$ cat src/rtl/edge_frame_writer_pkg.sv
// Shared types and constants for the edge-image frame writer.
package edge_writer_pkg;

  localparam int unsigned WORD_BYTES = 4;
  localparam int unsigned PIX_W      = 8;
  localparam int unsigned WORD_W     = WORD_BYTES * PIX_W;

  typedef enum logic [1:0] {
    IDLE,
    RUN,
    DRAIN,
    DONE
  } ewr_state_t;

endpackage

$ cat src/rtl/edge_frame_writer_if.sv
// Frame-memory write port: show-ahead valid/ready word writes.
interface edge_frame_writer_if
  import edge_writer_pkg::*;
#(
  parameter int unsigned ADDR_W = 16
);

  logic [ADDR_W-1:0] mem_addr;
  logic [WORD_W-1:0] mem_wdata;
  logic              mem_wvalid;
  logic              mem_wready;

  modport master (
    output mem_addr,
    output mem_wdata,
    output mem_wvalid,
    input  mem_wready
  );

  modport slave (
    input  mem_addr,
    input  mem_wdata,
    input  mem_wvalid,
    output mem_wready
  );

endinterface

$ cat src/rtl/edge_frame_writer_fifo.sv
// Show-ahead synchronous FIFO; dout reads as zero while empty.
module sync_fifo #(
  parameter int unsigned WIDTH = 8,
  parameter int unsigned DEPTH = 16
) (
  input  logic             clk,
  input  logic             rstN,
  input  logic             push,
  input  logic             pop,
  input  logic [WIDTH-1:0] din,
  output logic [WIDTH-1:0] dout,
  output logic             full,
  output logic             empty
);

  localparam int unsigned AW = $clog2(DEPTH);

  logic [AW:0]      wr_ptr_q, wr_ptr_d;
  logic [AW:0]      rd_ptr_q, rd_ptr_d;
  logic [WIDTH-1:0] mem_q [DEPTH];
  logic [WIDTH-1:0] mem_d [DEPTH];
  logic             wr_en, rd_en;

  assign empty = (wr_ptr_q == rd_ptr_q);
  assign full  = (wr_ptr_q == {~rd_ptr_q[AW], rd_ptr_q[AW-1:0]});
  assign rd_en = pop && !empty;
  // A push into a full FIFO is only taken when the head leaves in the same cycle.
  assign wr_en = push && (!full || rd_en);
  assign dout  = empty ? '0 : mem_q[rd_ptr_q[AW-1:0]];

  always_comb begin
    mem_d    = mem_q;
    wr_ptr_d = wr_ptr_q;
    rd_ptr_d = rd_ptr_q;
    if (wr_en) begin
      mem_d[wr_ptr_q[AW-1:0]] = din;
      wr_ptr_d                = wr_ptr_q + (AW+1)'(1);
    end
    if (rd_en) begin
      rd_ptr_d = rd_ptr_q + (AW+1)'(1);
    end
  end

  always_ff @(posedge clk or negedge rstN) begin
    if (!rstN) begin
      wr_ptr_q <= '0;
      rd_ptr_q <= '0;
    end else begin
      wr_ptr_q <= wr_ptr_d;
      rd_ptr_q <= rd_ptr_d;
    end
  end

  always_ff @(posedge clk) begin
    mem_q <= mem_d;
  end

endmodule

$ cat src/rtl/edge_frame_writer.sv
// Packs the hysteresis edge stream into 32-bit words and writes one frame
// in raster order to frame memory through a buffered valid/ready port.
module edge_frame_writer
  import edge_writer_pkg::*;
#(
  parameter int unsigned IMG_W      = 512,
  parameter int unsigned IMG_H      = 512,
  parameter int unsigned ADDR_W     = 16,
  parameter int unsigned FIFO_DEPTH = 16
) (
  input  logic                clk,
  input  logic                rstN,
  input  logic                start,
  input  logic [ADDR_W-1:0]   base_addr,
  input  logic [PIX_W-1:0]    edge_in,
  input  logic                edge_in_valid,
  edge_frame_writer_if.master mem,
  output logic                busy,
  output logic                frame_done,
  output logic                overflow
);

  localparam int unsigned NPIX  = IMG_W * IMG_H;
  localparam int unsigned CNT_W = $clog2(NPIX);
  localparam int unsigned ACC_W = (WORD_BYTES - 1) * PIX_W;
  localparam int unsigned ENT_W = ADDR_W + WORD_W;

  ewr_state_t        state_q, state_d;
  logic [ADDR_W-1:0] base_q, base_d;
  logic [ADDR_W-1:0] widx_q, widx_d;
  logic [CNT_W-1:0]  cnt_q, cnt_d;
  logic [ACC_W-1:0]  acc_q, acc_d;
  logic              ovf_q, ovf_d;

  logic              word_push, fifo_pop, fifo_full, fifo_empty;
  logic [ENT_W-1:0]  fifo_din, fifo_dout;

  // Lanes 0..2 shift in from the top, so lane 0 ends up in the low byte.
  assign fifo_din = {base_q + widx_q, edge_in, acc_q};
  assign fifo_pop = mem.mem_wvalid && mem.mem_wready;

  assign mem.mem_wvalid               = !fifo_empty;
  assign {mem.mem_addr, mem.mem_wdata} = fifo_dout;

  assign busy       = (state_q != IDLE);
  assign frame_done = (state_q == DONE);
  assign overflow   = ovf_q;

  always_comb begin
    state_d   = state_q;
    base_d    = base_q;
    widx_d    = widx_q;
    cnt_d     = cnt_q;
    acc_d     = acc_q;
    ovf_d     = ovf_q;
    word_push = 1'b0;
    unique case (state_q)
      IDLE: begin
        if (start) begin
          base_d  = base_addr;
          widx_d  = '0;
          cnt_d   = '0;
          acc_d   = '0;
          ovf_d   = 1'b0;
          state_d = RUN;
        end
      end
      RUN: begin
        if (edge_in_valid) begin
          cnt_d = cnt_q + CNT_W'(1);
          if (cnt_q[1:0] == 2'(WORD_BYTES - 1)) begin
            word_push = 1'b1;
            widx_d    = widx_q + ADDR_W'(1);
          end else begin
            acc_d = {edge_in, acc_q[ACC_W-1:PIX_W]};
          end
          if (cnt_q == CNT_W'(NPIX - 1)) begin
            state_d = DRAIN;
          end
        end
      end
      DRAIN: begin
        if (fifo_empty) begin
          state_d = DONE;
        end
      end
      DONE: begin
        state_d = IDLE;
      end
      default: state_d = IDLE;
    endcase
    // The word index still advances on a dropped word so later addresses stay right.
    if (word_push && fifo_full && !fifo_pop) begin
      ovf_d = 1'b1;
    end
  end

  always_ff @(posedge clk or negedge rstN) begin
    if (!rstN) begin
      state_q <= IDLE;
      base_q  <= '0;
      widx_q  <= '0;
      cnt_q   <= '0;
      acc_q   <= '0;
      ovf_q   <= 1'b0;
    end else begin
      state_q <= state_d;
      base_q  <= base_d;
      widx_q  <= widx_d;
      cnt_q   <= cnt_d;
      acc_q   <= acc_d;
      ovf_q   <= ovf_d;
    end
  end

  sync_fifo #(
    .WIDTH (ENT_W),
    .DEPTH (FIFO_DEPTH)
  ) u_fifo (
    .clk   (clk),
    .rstN  (rstN),
    .push  (word_push),
    .pop   (fifo_pop),
    .din   (fifo_din),
    .dout  (fifo_dout),
    .full  (fifo_full),
    .empty (fifo_empty)
  );

endmodule
$ cat src/flat_wrapper.sv
// flat-port wrapper written by rule: the top's interface ports become plain ports
module edge_frame_writer_flat import edge_writer_pkg::*;
#(
  parameter int unsigned IMG_W      = 512,
  parameter int unsigned IMG_H      = 512,
  parameter int unsigned ADDR_W     = 16,
  parameter int unsigned FIFO_DEPTH = 16
)
  (clk, rstN, start, base_addr, edge_in, edge_in_valid, busy, frame_done, overflow, mem_mem_addr, mem_mem_wdata, mem_mem_wvalid, mem_mem_wready);
  edge_frame_writer_if #(.ADDR_W(ADDR_W)) mem_i ();
  input  logic clk;
  input  logic rstN;
  input  logic start;
  input  logic [ADDR_W-1:0] base_addr;
  input  logic [PIX_W-1:0] edge_in;
  input  logic edge_in_valid;
  output logic busy;
  output logic frame_done;
  output logic overflow;
  output wire logic [$bits(mem_i.mem_addr)-1:0] mem_mem_addr;
  output wire logic [$bits(mem_i.mem_wdata)-1:0] mem_mem_wdata;
  output wire logic [$bits(mem_i.mem_wvalid)-1:0] mem_mem_wvalid;
  input wire logic [$bits(mem_i.mem_wready)-1:0] mem_mem_wready;
  assign mem_mem_addr = mem_i.mem_addr;
  assign mem_mem_wdata = mem_i.mem_wdata;
  assign mem_mem_wvalid = mem_i.mem_wvalid;
  assign mem_i.mem_wready = mem_mem_wready;
  edge_frame_writer #(.IMG_W(IMG_W), .IMG_H(IMG_H), .ADDR_W(ADDR_W), .FIFO_DEPTH(FIFO_DEPTH)) u_core (.clk(clk), .rstN(rstN), .start(start), .base_addr(base_addr), .edge_in(edge_in), .edge_in_valid(edge_in_valid), .mem(mem_i), .busy(busy), .frame_done(frame_done), .overflow(overflow));
endmodule
$ cat config.mk
export PLATFORM = asap7
export DESIGN_NAME = edge_frame_writer_flat
export DESIGN_NICKNAME = d
export VERILOG_FILES = /design/src/rtl/edge_frame_writer_pkg.sv /design/src/rtl/edge_frame_writer_if.sv /design/src/rtl/edge_frame_writer_fifo.sv /design/src/rtl/edge_frame_writer.sv /design/src/flat_wrapper.sv
export SDC_FILE = /design/constraint.sdc
export NUM_CORES = 1
export LEC_CHECK = 0
export ABC_CLOCK_PERIOD_IN_PS = 300
export BUFFER_PORTS_ARGS = -buffer_cell BUFx2_ASAP7_75t_R
export CAP_MARGIN = 20
export CORE_UTILIZATION = 55
export CORNER = BC
export DETAILED_ROUTE_END_ITERATION = 8
export HOLD_SLACK_MARGIN = 15.0
export PLACE_DENSITY_LB_ADDON = 0.2
export SKIP_CTS_REPAIR_TIMING = 1
export SYNTH_ARGS = -nofsm -noshare
export SYNTH_HDL_FRONTEND = slang
export SYNTH_SLANG_ARGS = --single-unit
$ cat constraint.sdc
# times in ps, capacitances in fF
create_clock -name clk -period 300 [get_ports clk]
set_clock_uncertainty 20 [all_clocks]
set_input_delay 60 -clock clk [delete_from_list [all_inputs] [get_ports clk]]
set_output_delay 60 -clock clk [all_outputs]
set_load 0.5 [all_outputs]
==> key figures, run 1 <==
Status
  • Status: finished, violations left
  • Failing checks: setup timing

STA
  • Worst slew pin tran: 154 ps
  • Hold Worst Slack: 14.9 ps
  • Post-layout min period: 405 ps
  • Endpoints failing setup: 101
  • Fmax: 2470 MHz
  • Max-slew violation count: 0
  • Relative slew slack: 0.518
  • Fin. Hold Viols: 0
  • Period utilisation layout: 1.35
  • Unrepaired setup endpoints after global routing: true
  • Final WS setup: -105 ps

GRT
  • Gr ovfl total: 0
  • First-pass GRT wire length: 20700 um
  • GR Util All Layers: 0.133
  • Largest net degree at the start of global routing: 38
  • Vias in the first global route: 35800

Worst setup path
  • Crit path to: mem_mem_wdata[22]
  • RR Startpoint: u_core.u_fifo.rd_ptr_q[2]$_DFFE_PN0P_
  • Worst path slowest cell: DFFASRHQNx1
  • Worst path cell trace: BUFx10, BUFx6f, AND2x2, AO21x1, OA21x2, OA21x2, OR3x1, INVx1, OA21x2, BUFx2
  • Worst setup path startpoint: u_core.u_fifo.rd_ptr_q[0]$_DFFE_PN0P_
  • Critical R2R Capture: u_core.u_fifo.mem_q[723]$_DFFE_PP_
  • Flop2flop setup slack: -7 ps
  • Cell count of the worst reg-to-reg path: 7
  • CP peak stage delay: 43 ps
  • Worst Path Max Fanout: 35
  • Critical Path AT: 325 ps
  • Setup crit end kind: output port
  • Critical path startpoint category: flip-flop
  • CP most frequent cell: OA21x2
  • CP required: 220 ps
  • CP Class: reg2out

Placed design
  • IO Port Bufs: 80
  • Placed cell count: 5015
  • Detail Placement HPWL: 9420 um
  • Cell Area, Placed: 625 sq um
  • Placer Congestion: 0.584

Die
  • Core Rows: 122
  • Die Area: 1240 sq um
  • Die Span X: 35.2 um
  • I/O pins: 81
  • Initial Util: 0.555
  • Core area: 1090 sq um
  • Die height: 35.2 um

Clock tree
  • H-tree depth: 2
  • Reg clk slew, reported paths: 15 ps
  • Clock sinks: 855
  • Clock tree buffer depth: 3
  • TritonCTS clock tree: built
  • Skew-Pair Late Insertion Delay: 80 ps
  • CTS Buf Count: 44
  • Root buf cell: BUFx8

Final layout
  • Fin nets: 4903
  • ANT cells: 0
  • Fillers: 5666
  • Final instance count without filler cells: 5213
  • Area delta synth->final: 8.10%
  • Finished Cell Area: 655 sq um
  • Share of post-route cells with drive strength above 1: 0.438
  • Fin util: 0.600

Route
  • Drt initial violations: 868
  • Final ANT Viol Nets: 0
  • DR vias: 41900
  • Post-route DRC: 0
  • Routed WL per cell: 2.70 um
  • TritonRoute pass-1 iters: 4
  • DR vias/cell: 8.03
  • Final WL: 14100 um

Power
  • P_int: 16.2 mW
  • PnR Total Power: 24.2 mW
  • Sw Share: 0.334
  • Leakage: 435 nW
  • Register share of total power: 0.384
  • Pwr dens: 37000 nW/um^2
  • Switching pwr: 8.09 mW
  • Worst VDD drop: 13500 uV
  • Combinational share of power: 0.482
  • Clock power frac: 0.135

Run
  • Total of max-cap violations: 0

Yosys
  • Yosys top cell area share: 0.370
  • Post-synthesis cell area: 606 sq um
  • Syn Area/Cell: 0.130 sq um
  • Ys async rst share: 0.102
  • Post-synth top area cell: DFFHQNx1
  • Syn Inst Count: 4656
  • Yosys cell types: 45
  • FF+latch count, synth: 855
  • Largest cells by area after synthesis: DFFHQNx1 (37%), OA21x2 (11%), NAND2x1 (8.3%)
  • Synth warn: 1
  • Sequential share of the synthesized area: 0.424
  • Dominant synthesized flop cell: DFFHQNx1

Worst hold path
  • Worst Hold Class: reg2reg
layer usage:
| layer | global-route usage | wire length [um] | vias to the layer above |
|---|---|---|---|
| M7 | 0 | 0 | - |
| M6 | 0 | 0 | 0 |
| M5 | 0.0146 | 190 | 0 |
| M4 | 0.0309 | 1550 | 155 |
| M3 | 0.266 | 6720 | 2437 |
| M2 | 0.336 | 5640 | 23600 |
| M1 | - | - | 15700 |
worst min-delay path by stage:
stage,start,endpoint,slack (ps),depth (start not counted)
2_1_floorplan,u_core.u_fifo.mem_q[240]$_DFFE_PP_,u_core.u_fifo.mem_q[240]$_DFFE_PP_,14,1
3_3_place_gp,u_core.u_fifo.mem_q[242]$_DFFE_PP_,u_core.u_fifo.mem_q[242]$_DFFE_PP_,15,1
3_5_place_dp,u_core.u_fifo.mem_q[730]$_DFFE_PP_,u_core.u_fifo.mem_q[730]$_DFFE_PP_,15,1
4_1_cts,base_addr[10],u_core.base_q[10]$_DFFE_PN0P_,-36,2
5_1_grt,base_addr[0],u_core.base_q[0]$_DFFE_PN0P_,15,6
6_report,u_core.u_fifo.mem_q[55]$_DFFE_PP_,u_core.u_fifo.mem_q[55]$_DFFE_PP_,15,1
logic make-up after synthesis:
logic type,count (synthesis),synth area share
XOR/XNOR,57,0.0152
other,1,0.0000722
adder cells (fa/ha/maj),10,0.00229
AO/OA/AOI/OAI,1512,0.264
flip-flops,855,0.424
buffers and inverters,755,0.0813
AND/OR/NAND/NOR,1466,0.213
final cells by class:
class                           count  area [sq um]  area share
Sequential cell                   855           257       0.392
Clock buffer                       64          17.7      0.0270
Tie cell                           87          3.81     0.00581
Timing Repair Buffer              514          51.4      0.0785
Inverter                          326          14.4      0.0219
Multi-Input combinational cell   3045           300       0.459
Tap cell                          306          8.92      0.0136
Clock inverter                     16          1.50     0.00229
worst max-delay path, delay by kind of cell (launching register included):
family / cells / cell delay (ps)
and+or+nand+nor: 2 / 47
AOI/OAI and AO/OA: 4 / 60
DFF: 1 / 43
buffers and inverters: 4 / 69
power groups by stage:
stage | logic (mW) | registers [mW] | clock network, mW
6_report | 11.7 | 9.31 | 3.26
5_1_grt | 12.2 | 9.41 | 3.38
4_1_cts | 11.5 | 9.31 | 3.26
3_5_place_dp | 11.5 | 9.45 | 0
3_3_place_gp | 11.4 | 9.45 | 0
2_1_floorplan | 9.89 | 9.07 | 0
metrics by stage:
stage | setup TNS, ps | worst slack, ps
finish | -4833 | -105
floorplan | 0 | 0.386
CTS | -5377 | -104
global placement | -448 | -14.2
global route | -6087 | -113
detailed placement | -614 | -13.4
state kept, by name (all words and copies together), names as in the netlist:
signal and count:
u_core.acc_q 24, u_core.base_q 16, u_core.cnt_q 18, u_core.overflow 1, u_core.state_q 2, u_core.u_fifo.mem_q 768, u_core.u_fifo.rd_ptr_q 5, u_core.u_fifo.wr_ptr_q 5
u_core.widx_q 16
layout by cell type, fill, tap and decap left out, types with 123 or more instances in the layout:
cell	count
AOI21x1	222
NOR2x1	125
DFFHQNx1	768
BUFx2	192
OR3x1	142
OA21x2	625
INVx1	322
BUFx6f	125
OA211x2	283
NAND2x1	576
AND2x2	425
OR2x2	123
AO21x1	298
BUFx3	183
synth_stat cells, types with 58 or more instances:
library cell / number
DFFHQNx1: 768
OA21x2: 625
NAND2x1: 577
AND2x2: 427
BUFx2: 334
INVx1: 325
AO21x1: 298
OA211x2: 283
AOI21x1: 222
OR3x1: 143
OR2x2: 128
NOR2x1: 126
DFFASRHQNx1: 87
BUFx3: 58
Power figures use the tool's default switching activity.
==> run 2: changes to the inputs <==
- ABC_CLOCK_PERIOD_IN_PS: 300 -> 440
- clock period: 300 -> 440 ps (I/O delays scaled with it)
==> key figures, run 2 (synthesized netlist as in run 1, its figures left out) <==
Status
  • Status: finished, violations left (unchanged)
  • Failing checks: setup timing (unchanged)

Worst setup path
  • CP required: 332 ps (was 220 ps)
  • Critical path startpoint category: flip-flop (unchanged)
  • Setup crit end kind: output port (unchanged)
  • Critical Path AT: 343 ps (was 325 ps)
  • CP Class: reg2out (unchanged)
  • Worst Path Max Fanout: 44 (was 35)

STA
  • Hold Worst Slack: 15.0 ps (was 14.9 ps)
  • Fmax: 2220 MHz
  • Relative slew slack: 0.494 (was 0.518)
  • Period utilisation layout: 1.02
  • Endpoints failing setup: 19 (was 101)
  • Post-layout min period: 451 ps
  • Max-slew violation count: 0 (unchanged)
  • Final WS setup: -10.5 ps (was -105 ps)
  • Worst slew pin tran: 162 ps (was 154 ps)
  • Fin. Hold Viols: 0 (unchanged)
  • Unrepaired setup endpoints after global routing: true (unchanged)

Final layout
  • ANT cells: 0 (unchanged)
  • Commonest non-fill, non-tap cells in the layout: DFFHQNx1 (768), OA21x2 (625), NAND2x1 (574), AND2x2 (423), INVx1 (322) (was DFFHQNx1 (768), OA21x2 (625), NAND2x1 (576), AND2x2 (425), INVx1 (322))
  • Finished Cell Area: 635 sq um (was 655 sq um)
  • Area delta synth->final: 4.89% (was 8.10%)
  • Fin nets: 4667 (was 4903)
  • Fillers: 5606 (was 5666)
  • Multi-input gate area: 300 sq um (about the same)
  • Final instance count without filler cells: 4976 (was 5213)
  • Biggest regs: u_core.u_fifo.mem_q (768), u_core.acc_q (24), u_core.cnt_q (18) (unchanged)
  • Max reg flops: 768 (unchanged)
  • Share of post-route cells with drive strength above 1: 0.409 (was 0.438)
  • Biggest register: u_core.u_fifo.mem_q (unchanged)
  • Sequential cell area: 257 sq um (unchanged)
  • Most common cell after layout, fill and taps aside: DFFHQNx1 (unchanged)

Clock tree
  • TritonCTS clock tree: built (unchanged)
  • Reg clk slew, reported paths: 28 ps (was 15 ps)
  • Root buf cell: BUFx8 (unchanged)
  • Clock sinks: 855 (unchanged)
  • Clock tree buffer depth: 3 (unchanged)
  • CTS Buf Count: 45 (was 44)
  • Skew-Pair Late Insertion Delay: 83 ps (was 80 ps)
  • H-tree depth: 2 (unchanged)

GRT
  • GR Util All Layers: 0.130 (was 0.133)
  • GR peak layer: M2 (unchanged)
  • M4 Usage GRT: 0.0228 (was 0.0309)
  • Gr ovfl total: 0 (unchanged)
  • First-pass GRT wire length: 20200 um (was 20700 um)
  • M2 Usage GRT: 0.331 (was 0.336)
  • Largest net degree at the start of global routing: 99 (was 38)
  • Vias in the first global route: 34600 (was 35800)
  • GR Util M3: 0.265 (was 0.266)

Power
  • Worst VDD drop: 11300 uV (was 13500 uV)
  • Pwr dens: 26100 nW/um^2 (was 37000 nW/um^2)
  • PnR Total Power: 16.6 mW (was 24.2 mW)
  • Leakage: 410 nW (was 435 nW)

Route
  • Drt initial violations: 920 (was 868)
  • DR vias/cell: 8.30 (was 8.03)
  • Post-route DRC: 0 (unchanged)
  • Final WL: 14400 um (was 14100 um)
  • Routed WL per cell: 2.90 um (was 2.70 um)
  • DR vias: 41300 (was 41900)
  • Final ANT Viol Nets: 0 (unchanged)
  • TritonRoute pass-1 iters: 4 (unchanged)

Run
  • Total of max-cap violations: 0 (unchanged)

Die
  • Core Rows: 122 (unchanged)
  • Die height: 35.2 um (unchanged)
  • Core area: 1090 sq um (unchanged)
  • Die Span X: 35.2 um (unchanged)
  • Initial Util: 0.555 (unchanged)
  • Die Area: 1240 sq um (unchanged)
  • I/O pins: 81 (unchanged)

Placed design
  • Detail Placement HPWL: 8450 um (was 9420 um)
  • Cell Area, Placed: 602 sq um (was 625 sq um)
  • Placed cell count: 4809 (was 5015)
  • IO Port Bufs: 80 (unchanged)
  • Placer Congestion: 0.568 (was 0.584)

Worst hold path
  • Worst Hold Class: reg2reg (unchanged)
run 2: metal layers:
metal,wire length (um),vias to the layer above
M2,5640,23300
M1,-,15200
M3,6970,2617
M4,1610,181
M5,205,7
M6,18,0
M7,0,-
run 2: final timing paths:
| check | cells past startpoint | from | end | slack (ps) |
|---|---|---|---|---|
| worst max-delay path | 7 | u_core.u_fifo.rd_ptr_q[2]$_DFFE_PN0P_ | mem_mem_wdata[12] | -11 |
| worst min-delay path | 1 | u_core.u_fifo.mem_q[58]$_DFFE_PP_ | u_core.u_fifo.mem_q[58]$_DFFE_PP_ | 15 |
| worst max register to register | 9 | u_core.u_fifo.rd_ptr_q[1]$_DFFE_PN0P_ | u_core.u_fifo.mem_q[154]$_DFFE_PP_ | 71 |
| worst min register to register | 1 | u_core.u_fifo.mem_q[58]$_DFFE_PP_ | u_core.u_fifo.mem_q[58]$_DFFE_PP_ | 15 |
| max in group asynchronous | 3 | rstN | u_core.widx_q[3]$_DFFE_PN0P_ | 303 |
| min in group asynchronous | 2 | rstN | u_core.acc_q[5]$_DFFE_PN0P_ | 17 |
run 2: metrics by stage:
| step | worst slack (ps) | TNS, ps | utilization |
|---|---|---|---|
| detailed placement | 58.9 | 0 | 0.551 |
| global placement | 60.0 | 0 | 0.551 |
| floorplan | 109 | 0 | - |
| CTS | -30.0 | -824 | 0.569 |
| global route | -8.99 | -165 | 0.582 |
| finish | -10.5 | -116 | 0.582 |
run 2: area by class of cell:
cell class / count / share of cell area
multi-input cells: 3045 / 0.472
flip-flops and latches: 855 / 0.404
repair buffers: 277 / 0.0501
clock buffers: 70 / 0.0293
inverters: 326 / 0.0226
well taps: 306 / 0.0140
tie cells: 87 / 0.00599
clock inverters: 10 / 0.00135
run 2: critical path, stage by stage (launching register included):
cell         delay [ps]
DFFASRHQNx1          50
BUFx3                21
BUFx4f               19
OA211x2              65
OR3x1                24
INVx1                 8
OA21x2               15
BUFx2                12
run 2: power by group:
part,internal [mW],switching (mW),total (mW)
logic,4.53,3.42,7.96
clock network,1.20,1.06,2.27
registers,5.31,1.05,6.36
==> run 3: changes to the inputs <==
- SYNTH_HIERARCHICAL: not set -> 1
- SYNTH_MINIMUM_KEEP_SIZE: not set -> 0
==> key figures, run 3 <==
Yosys
  • FF+latch count, synth: 855 (unchanged)
  • Yosys cell types: 37 (was 45)
  • Most frequent cells after synthesis: NAND2x1 (1021), DFFHQNx1 (768), OA21x2 (713) (was DFFHQNx1 (768), OA21x2 (625), NAND2x1 (577))
  • Post-synth top area cell: DFFHQNx1 (unchanged)
  • Sequential share of the synthesized area: 0.435 (was 0.424)
  • Syn Area/Cell: 0.130 sq um (about the same)
  • Ys async rst share: 0.102 (unchanged)
  • Post-synthesis cell area: 590 sq um (was 606 sq um)
  • Synth warn: 34 (was 1)
  • Yosys top cell area share: 0.379 (was 0.370)
  • Largest cells by area after synthesis: DFFHQNx1 (38%), NAND2x1 (15%), OA21x2 (12%) (was DFFHQNx1 (37%), OA21x2 (11%), NAND2x1 (8.3%))
  • Dominant synthesized flop cell: DFFHQNx1 (unchanged)
  • Most frequent cell after synthesis: NAND2x1 (was DFFHQNx1)
  • Syn Inst Count: 4537 (was 4656)

STA
  • Total negative slack: -889 ps (was -116 ps)
  • Post-layout min period: 504 ps (was 451 ps)
  • Unrepaired setup endpoints after global routing: true (unchanged)
  • Endpoints failing setup: 30 (was 19)
  • Fin. Hold Viols: 0 (unchanged)
  • Worst slew pin tran: 284 ps (was 162 ps)
  • Period utilisation layout: 1.15 (was 1.02)
  • Fmax: 1980 MHz (was 2220 MHz)
  • Max-slew violation count: 0 (unchanged)
  • Relative slew slack: 0.112 (was 0.494)
  • Final WS setup: -64.1 ps (was -10.5 ps)

Final layout
  • Biggest regs: u_core/u_fifo/mem_q (768), u_core/acc_q (24), u_core/cnt_q (18) (was u_core.u_fifo.mem_q (768), u_core.acc_q (24), u_core.cnt_q (18))
  • Commonest non-fill, non-tap cells in the layout: NAND2x1 (979), DFFHQNx1 (768), OA21x2 (713), INVx1 (389), OA211x2 (317) (was DFFHQNx1 (768), OA21x2 (625), NAND2x1 (574), AND2x2 (423), INVx1 (322))
  • Area delta synth->final: 5.32% (was 4.89%)
  • Share of post-route cells with drive strength above 1: 0.355 (was 0.409)
  • Biggest register: u_core/u_fifo/mem_q (was u_core.u_fifo.mem_q)
  • ANT cells: 0 (unchanged)
  • Fin util: 0.582 (about the same)
  • Fin nets: 4528 (was 4667)
  • Max reg flops: 768 (unchanged)
  • Most common cell after layout, fill and taps aside: NAND2x1 (was DFFHQNx1)
  • Final instance count without filler cells: 4838 (was 4976)

Status
  • Status: finished, violations left (unchanged)
  • Failing checks: setup timing (unchanged)

Worst setup path
  • CP required: 332 ps (about the same)
  • CP peak stage delay: 85 ps (was 65 ps)
  • Worst path depth: 6 (was 7)
  • Critical Path AT: 396 ps (was 343 ps)
  • Buf+Inv Stages, Crit Path: 2 (was 4)
  • Worst path slowest cell: OA211x2 (unchanged)
  • Delay-heaviest family, CP: compound AO/OA/AOI/OAI gates (unchanged)
  • Worst path cell trace: BUFx12f, OA211x2, OR3x1, AO21x1, AND4x1, BUFx2 (was BUFx3, BUFx4f, OA211x2, OR3x1, INVx1, OA21x2, BUFx2)
  • Worst Path Max Fanout: 117 (was 44)
  • Setup crit end kind: output port (unchanged)
  • CP Class: reg2out (unchanged)
  • Cell count of the worst reg-to-reg path: 11 (was 9)
  • Critical path startpoint category: flip-flop (unchanged)

Placed design
  • IO Port Bufs: 80 (unchanged)
  • Placer Congestion: 0.568 (about the same)
  • Placed cell count: 4693 (was 4809)
  • Detail Placement HPWL: 7560 um (was 8450 um)

Die
  • I/O pins: 81 (unchanged)
  • Die Area: 1210 sq um (was 1240 sq um)
  • Core Rows: 121 (was 122)
  • Core area: 1070 sq um (was 1090 sq um)
  • Die height: 34.8 um (was 35.2 um)
  • Initial Util: 0.552 (was 0.555)
  • Die Span X: 34.8 um (was 35.2 um)

Worst hold path
  • Hold path depth: 1 (unchanged)
  • Worst Hold Class: reg2reg (unchanged)

Route
  • Post-route DRC: 0 (unchanged)
  • Final ANT Viol Nets: 0 (unchanged)
  • Final WL: 12500 um (was 14400 um)
  • TritonRoute pass-1 iters: 5 (was 4)
  • M2 Wirelength: 5140 um (was 5640 um)
  • M4 WL: 1150 um (was 1610 um)
  • DR vias: 39100 (was 41300)
  • Routed WL per cell: 2.58 um (was 2.90 um)
  • M3 wire length: 6030 um (was 6970 um)
  • DR vias/cell: 8.08 (was 8.30)
  • Top Layer Used: M7 (was M6)
  • Drt initial violations: 934 (was 920)

Power
  • Worst VDD drop: 16000 uV (was 11300 uV)
  • Leakage: 395 nW (was 410 nW)
  • Pwr dens: 26300 nW/um^2 (was 26100 nW/um^2)

GRT
  • Vias in the first global route: 34000 (was 34600)
  • GR Util All Layers: 0.120 (was 0.130)
  • Largest net degree at the start of global routing: 118 (was 99)
  • First-pass GRT wire length: 18600 um (was 20200 um)
  • Gr ovfl total: 0 (unchanged)

Clock tree
  • CTS Buf Count: 45 (unchanged)
  • Reg clk slew, reported paths: 15 ps (was 28 ps)
  • Root buf cell: BUFx8 (unchanged)
  • H-tree depth: 2 (unchanged)
  • Skew-Pair Late Insertion Delay: 81 ps (was 83 ps)
  • TritonCTS clock tree: built (unchanged)
  • Clock tree buffer depth: 3 (unchanged)
  • Clock sinks: 855 (unchanged)

Run
  • Total of max-cap violations: 0 (unchanged)
==> run 3: changes by cell type after synthesis, sizes merged, moves of 34 or more <==
cell / previous run / this run
OA33: 0 / 46
OA21: 625 / 713
AO21: 298 / 209
AOI21: 222 / 12
OAI22: 16 / 67
OR3: 143 / 96
NOR2: 127 / 79
NAND2: 577 / 1021
OA211: 283 / 317
INV: 326 / 393
OAI21: 48 / 12
OR2: 128 / 23
AND2: 429 / 58
AND3: 34 / 89
==> run 3: area by class of cell <==
class,instances,area (sq um)
fill,5468,447
multi-input combinational,2879,288
sequential,855,257
timing repair buffer,237,26.0
clock buffer,71,19.4
inverter,393,17.3
tap,303,8.84
tie,87,3.81
clock inverter,13,1.12
==> run 3: final timing paths <==
path / startpoint / slack, ps / end
setup / recovery: u_core/u_fifo/rd_ptr_q[1]$_DFFE_PN0P_ / -64 / mem_mem_wdata[19]
hold reg to reg: u_core/acc_q[12]$_DFFE_PN0P_ / 18 / u_core/acc_q[4]$_DFFE_PN0P_
setup reg to reg: u_core/state_q[1]$_DFFE_PN0P_ / 36 / u_core/u_fifo/mem_q[184]$_DFFE_PP_
min in group asynchronous: rstN / 31 / u_core/u_fifo/rd_ptr_q[0]$_DFFE_PN0P_
hold / removal: u_core/acc_q[12]$_DFFE_PN0P_ / 18 / u_core/acc_q[4]$_DFFE_PN0P_
max in group asynchronous: rstN / 306 / u_core/base_q[2]$_DFFE_PN0P_
==> run 3: routing by layer <==
layer  vias to the layer above  GRT usage
M7                           -   0.000648
M6                           2  0.0000513
M5                           2     0.0142
M4                         160     0.0240
M3                        2050      0.243
M2                       22000      0.304
M1                       14900          -
==> run 3: report_power, final <==
| group | switching (mW) | internal [mW] |
|---|---|---|
| registers | 1.10 | 5.31 |
| logic | 3.45 | 4.18 |
| clock network | 1.07 | 1.26 |
==> run 3: cells by family (layout without fill, tap and decap cells) <==
kind of cell / Yosys count / count (layout) / synth area share
AOI/OAI and AO/OA: 1391 / 1391 / 0.254
xor gates and xnor gates: 49 / 49 / 0.0133
adders and majority gates: 15 / 15 / 0.00346
buffers and inverters: 802 / 714 / 0.0810
DFF: 855 / 855 / 0.435
other: 2 / 87 / 0.000148
and+or+nand+nor: 1423 / 1424 / 0.213
==> run 3: metrics by stage <==
step | worst slack [ps] | hold slack (ps) | instance area, sq um | power, mW
6_report | -64.1 | 18.4 | 622 | 16.4
3_5_place_dp | 31.7 | 18.8 | 591 | 13.8
5_1_grt | -66.5 | 16.1 | 622 | 16.8
3_3_place_gp | 33.0 | 18.6 | 591 | 13.8
2_1_floorplan | 44.5 | 17.6 | 594 | 12.8
4_1_cts | -43.6 | -7.91 | 611 | 16.1
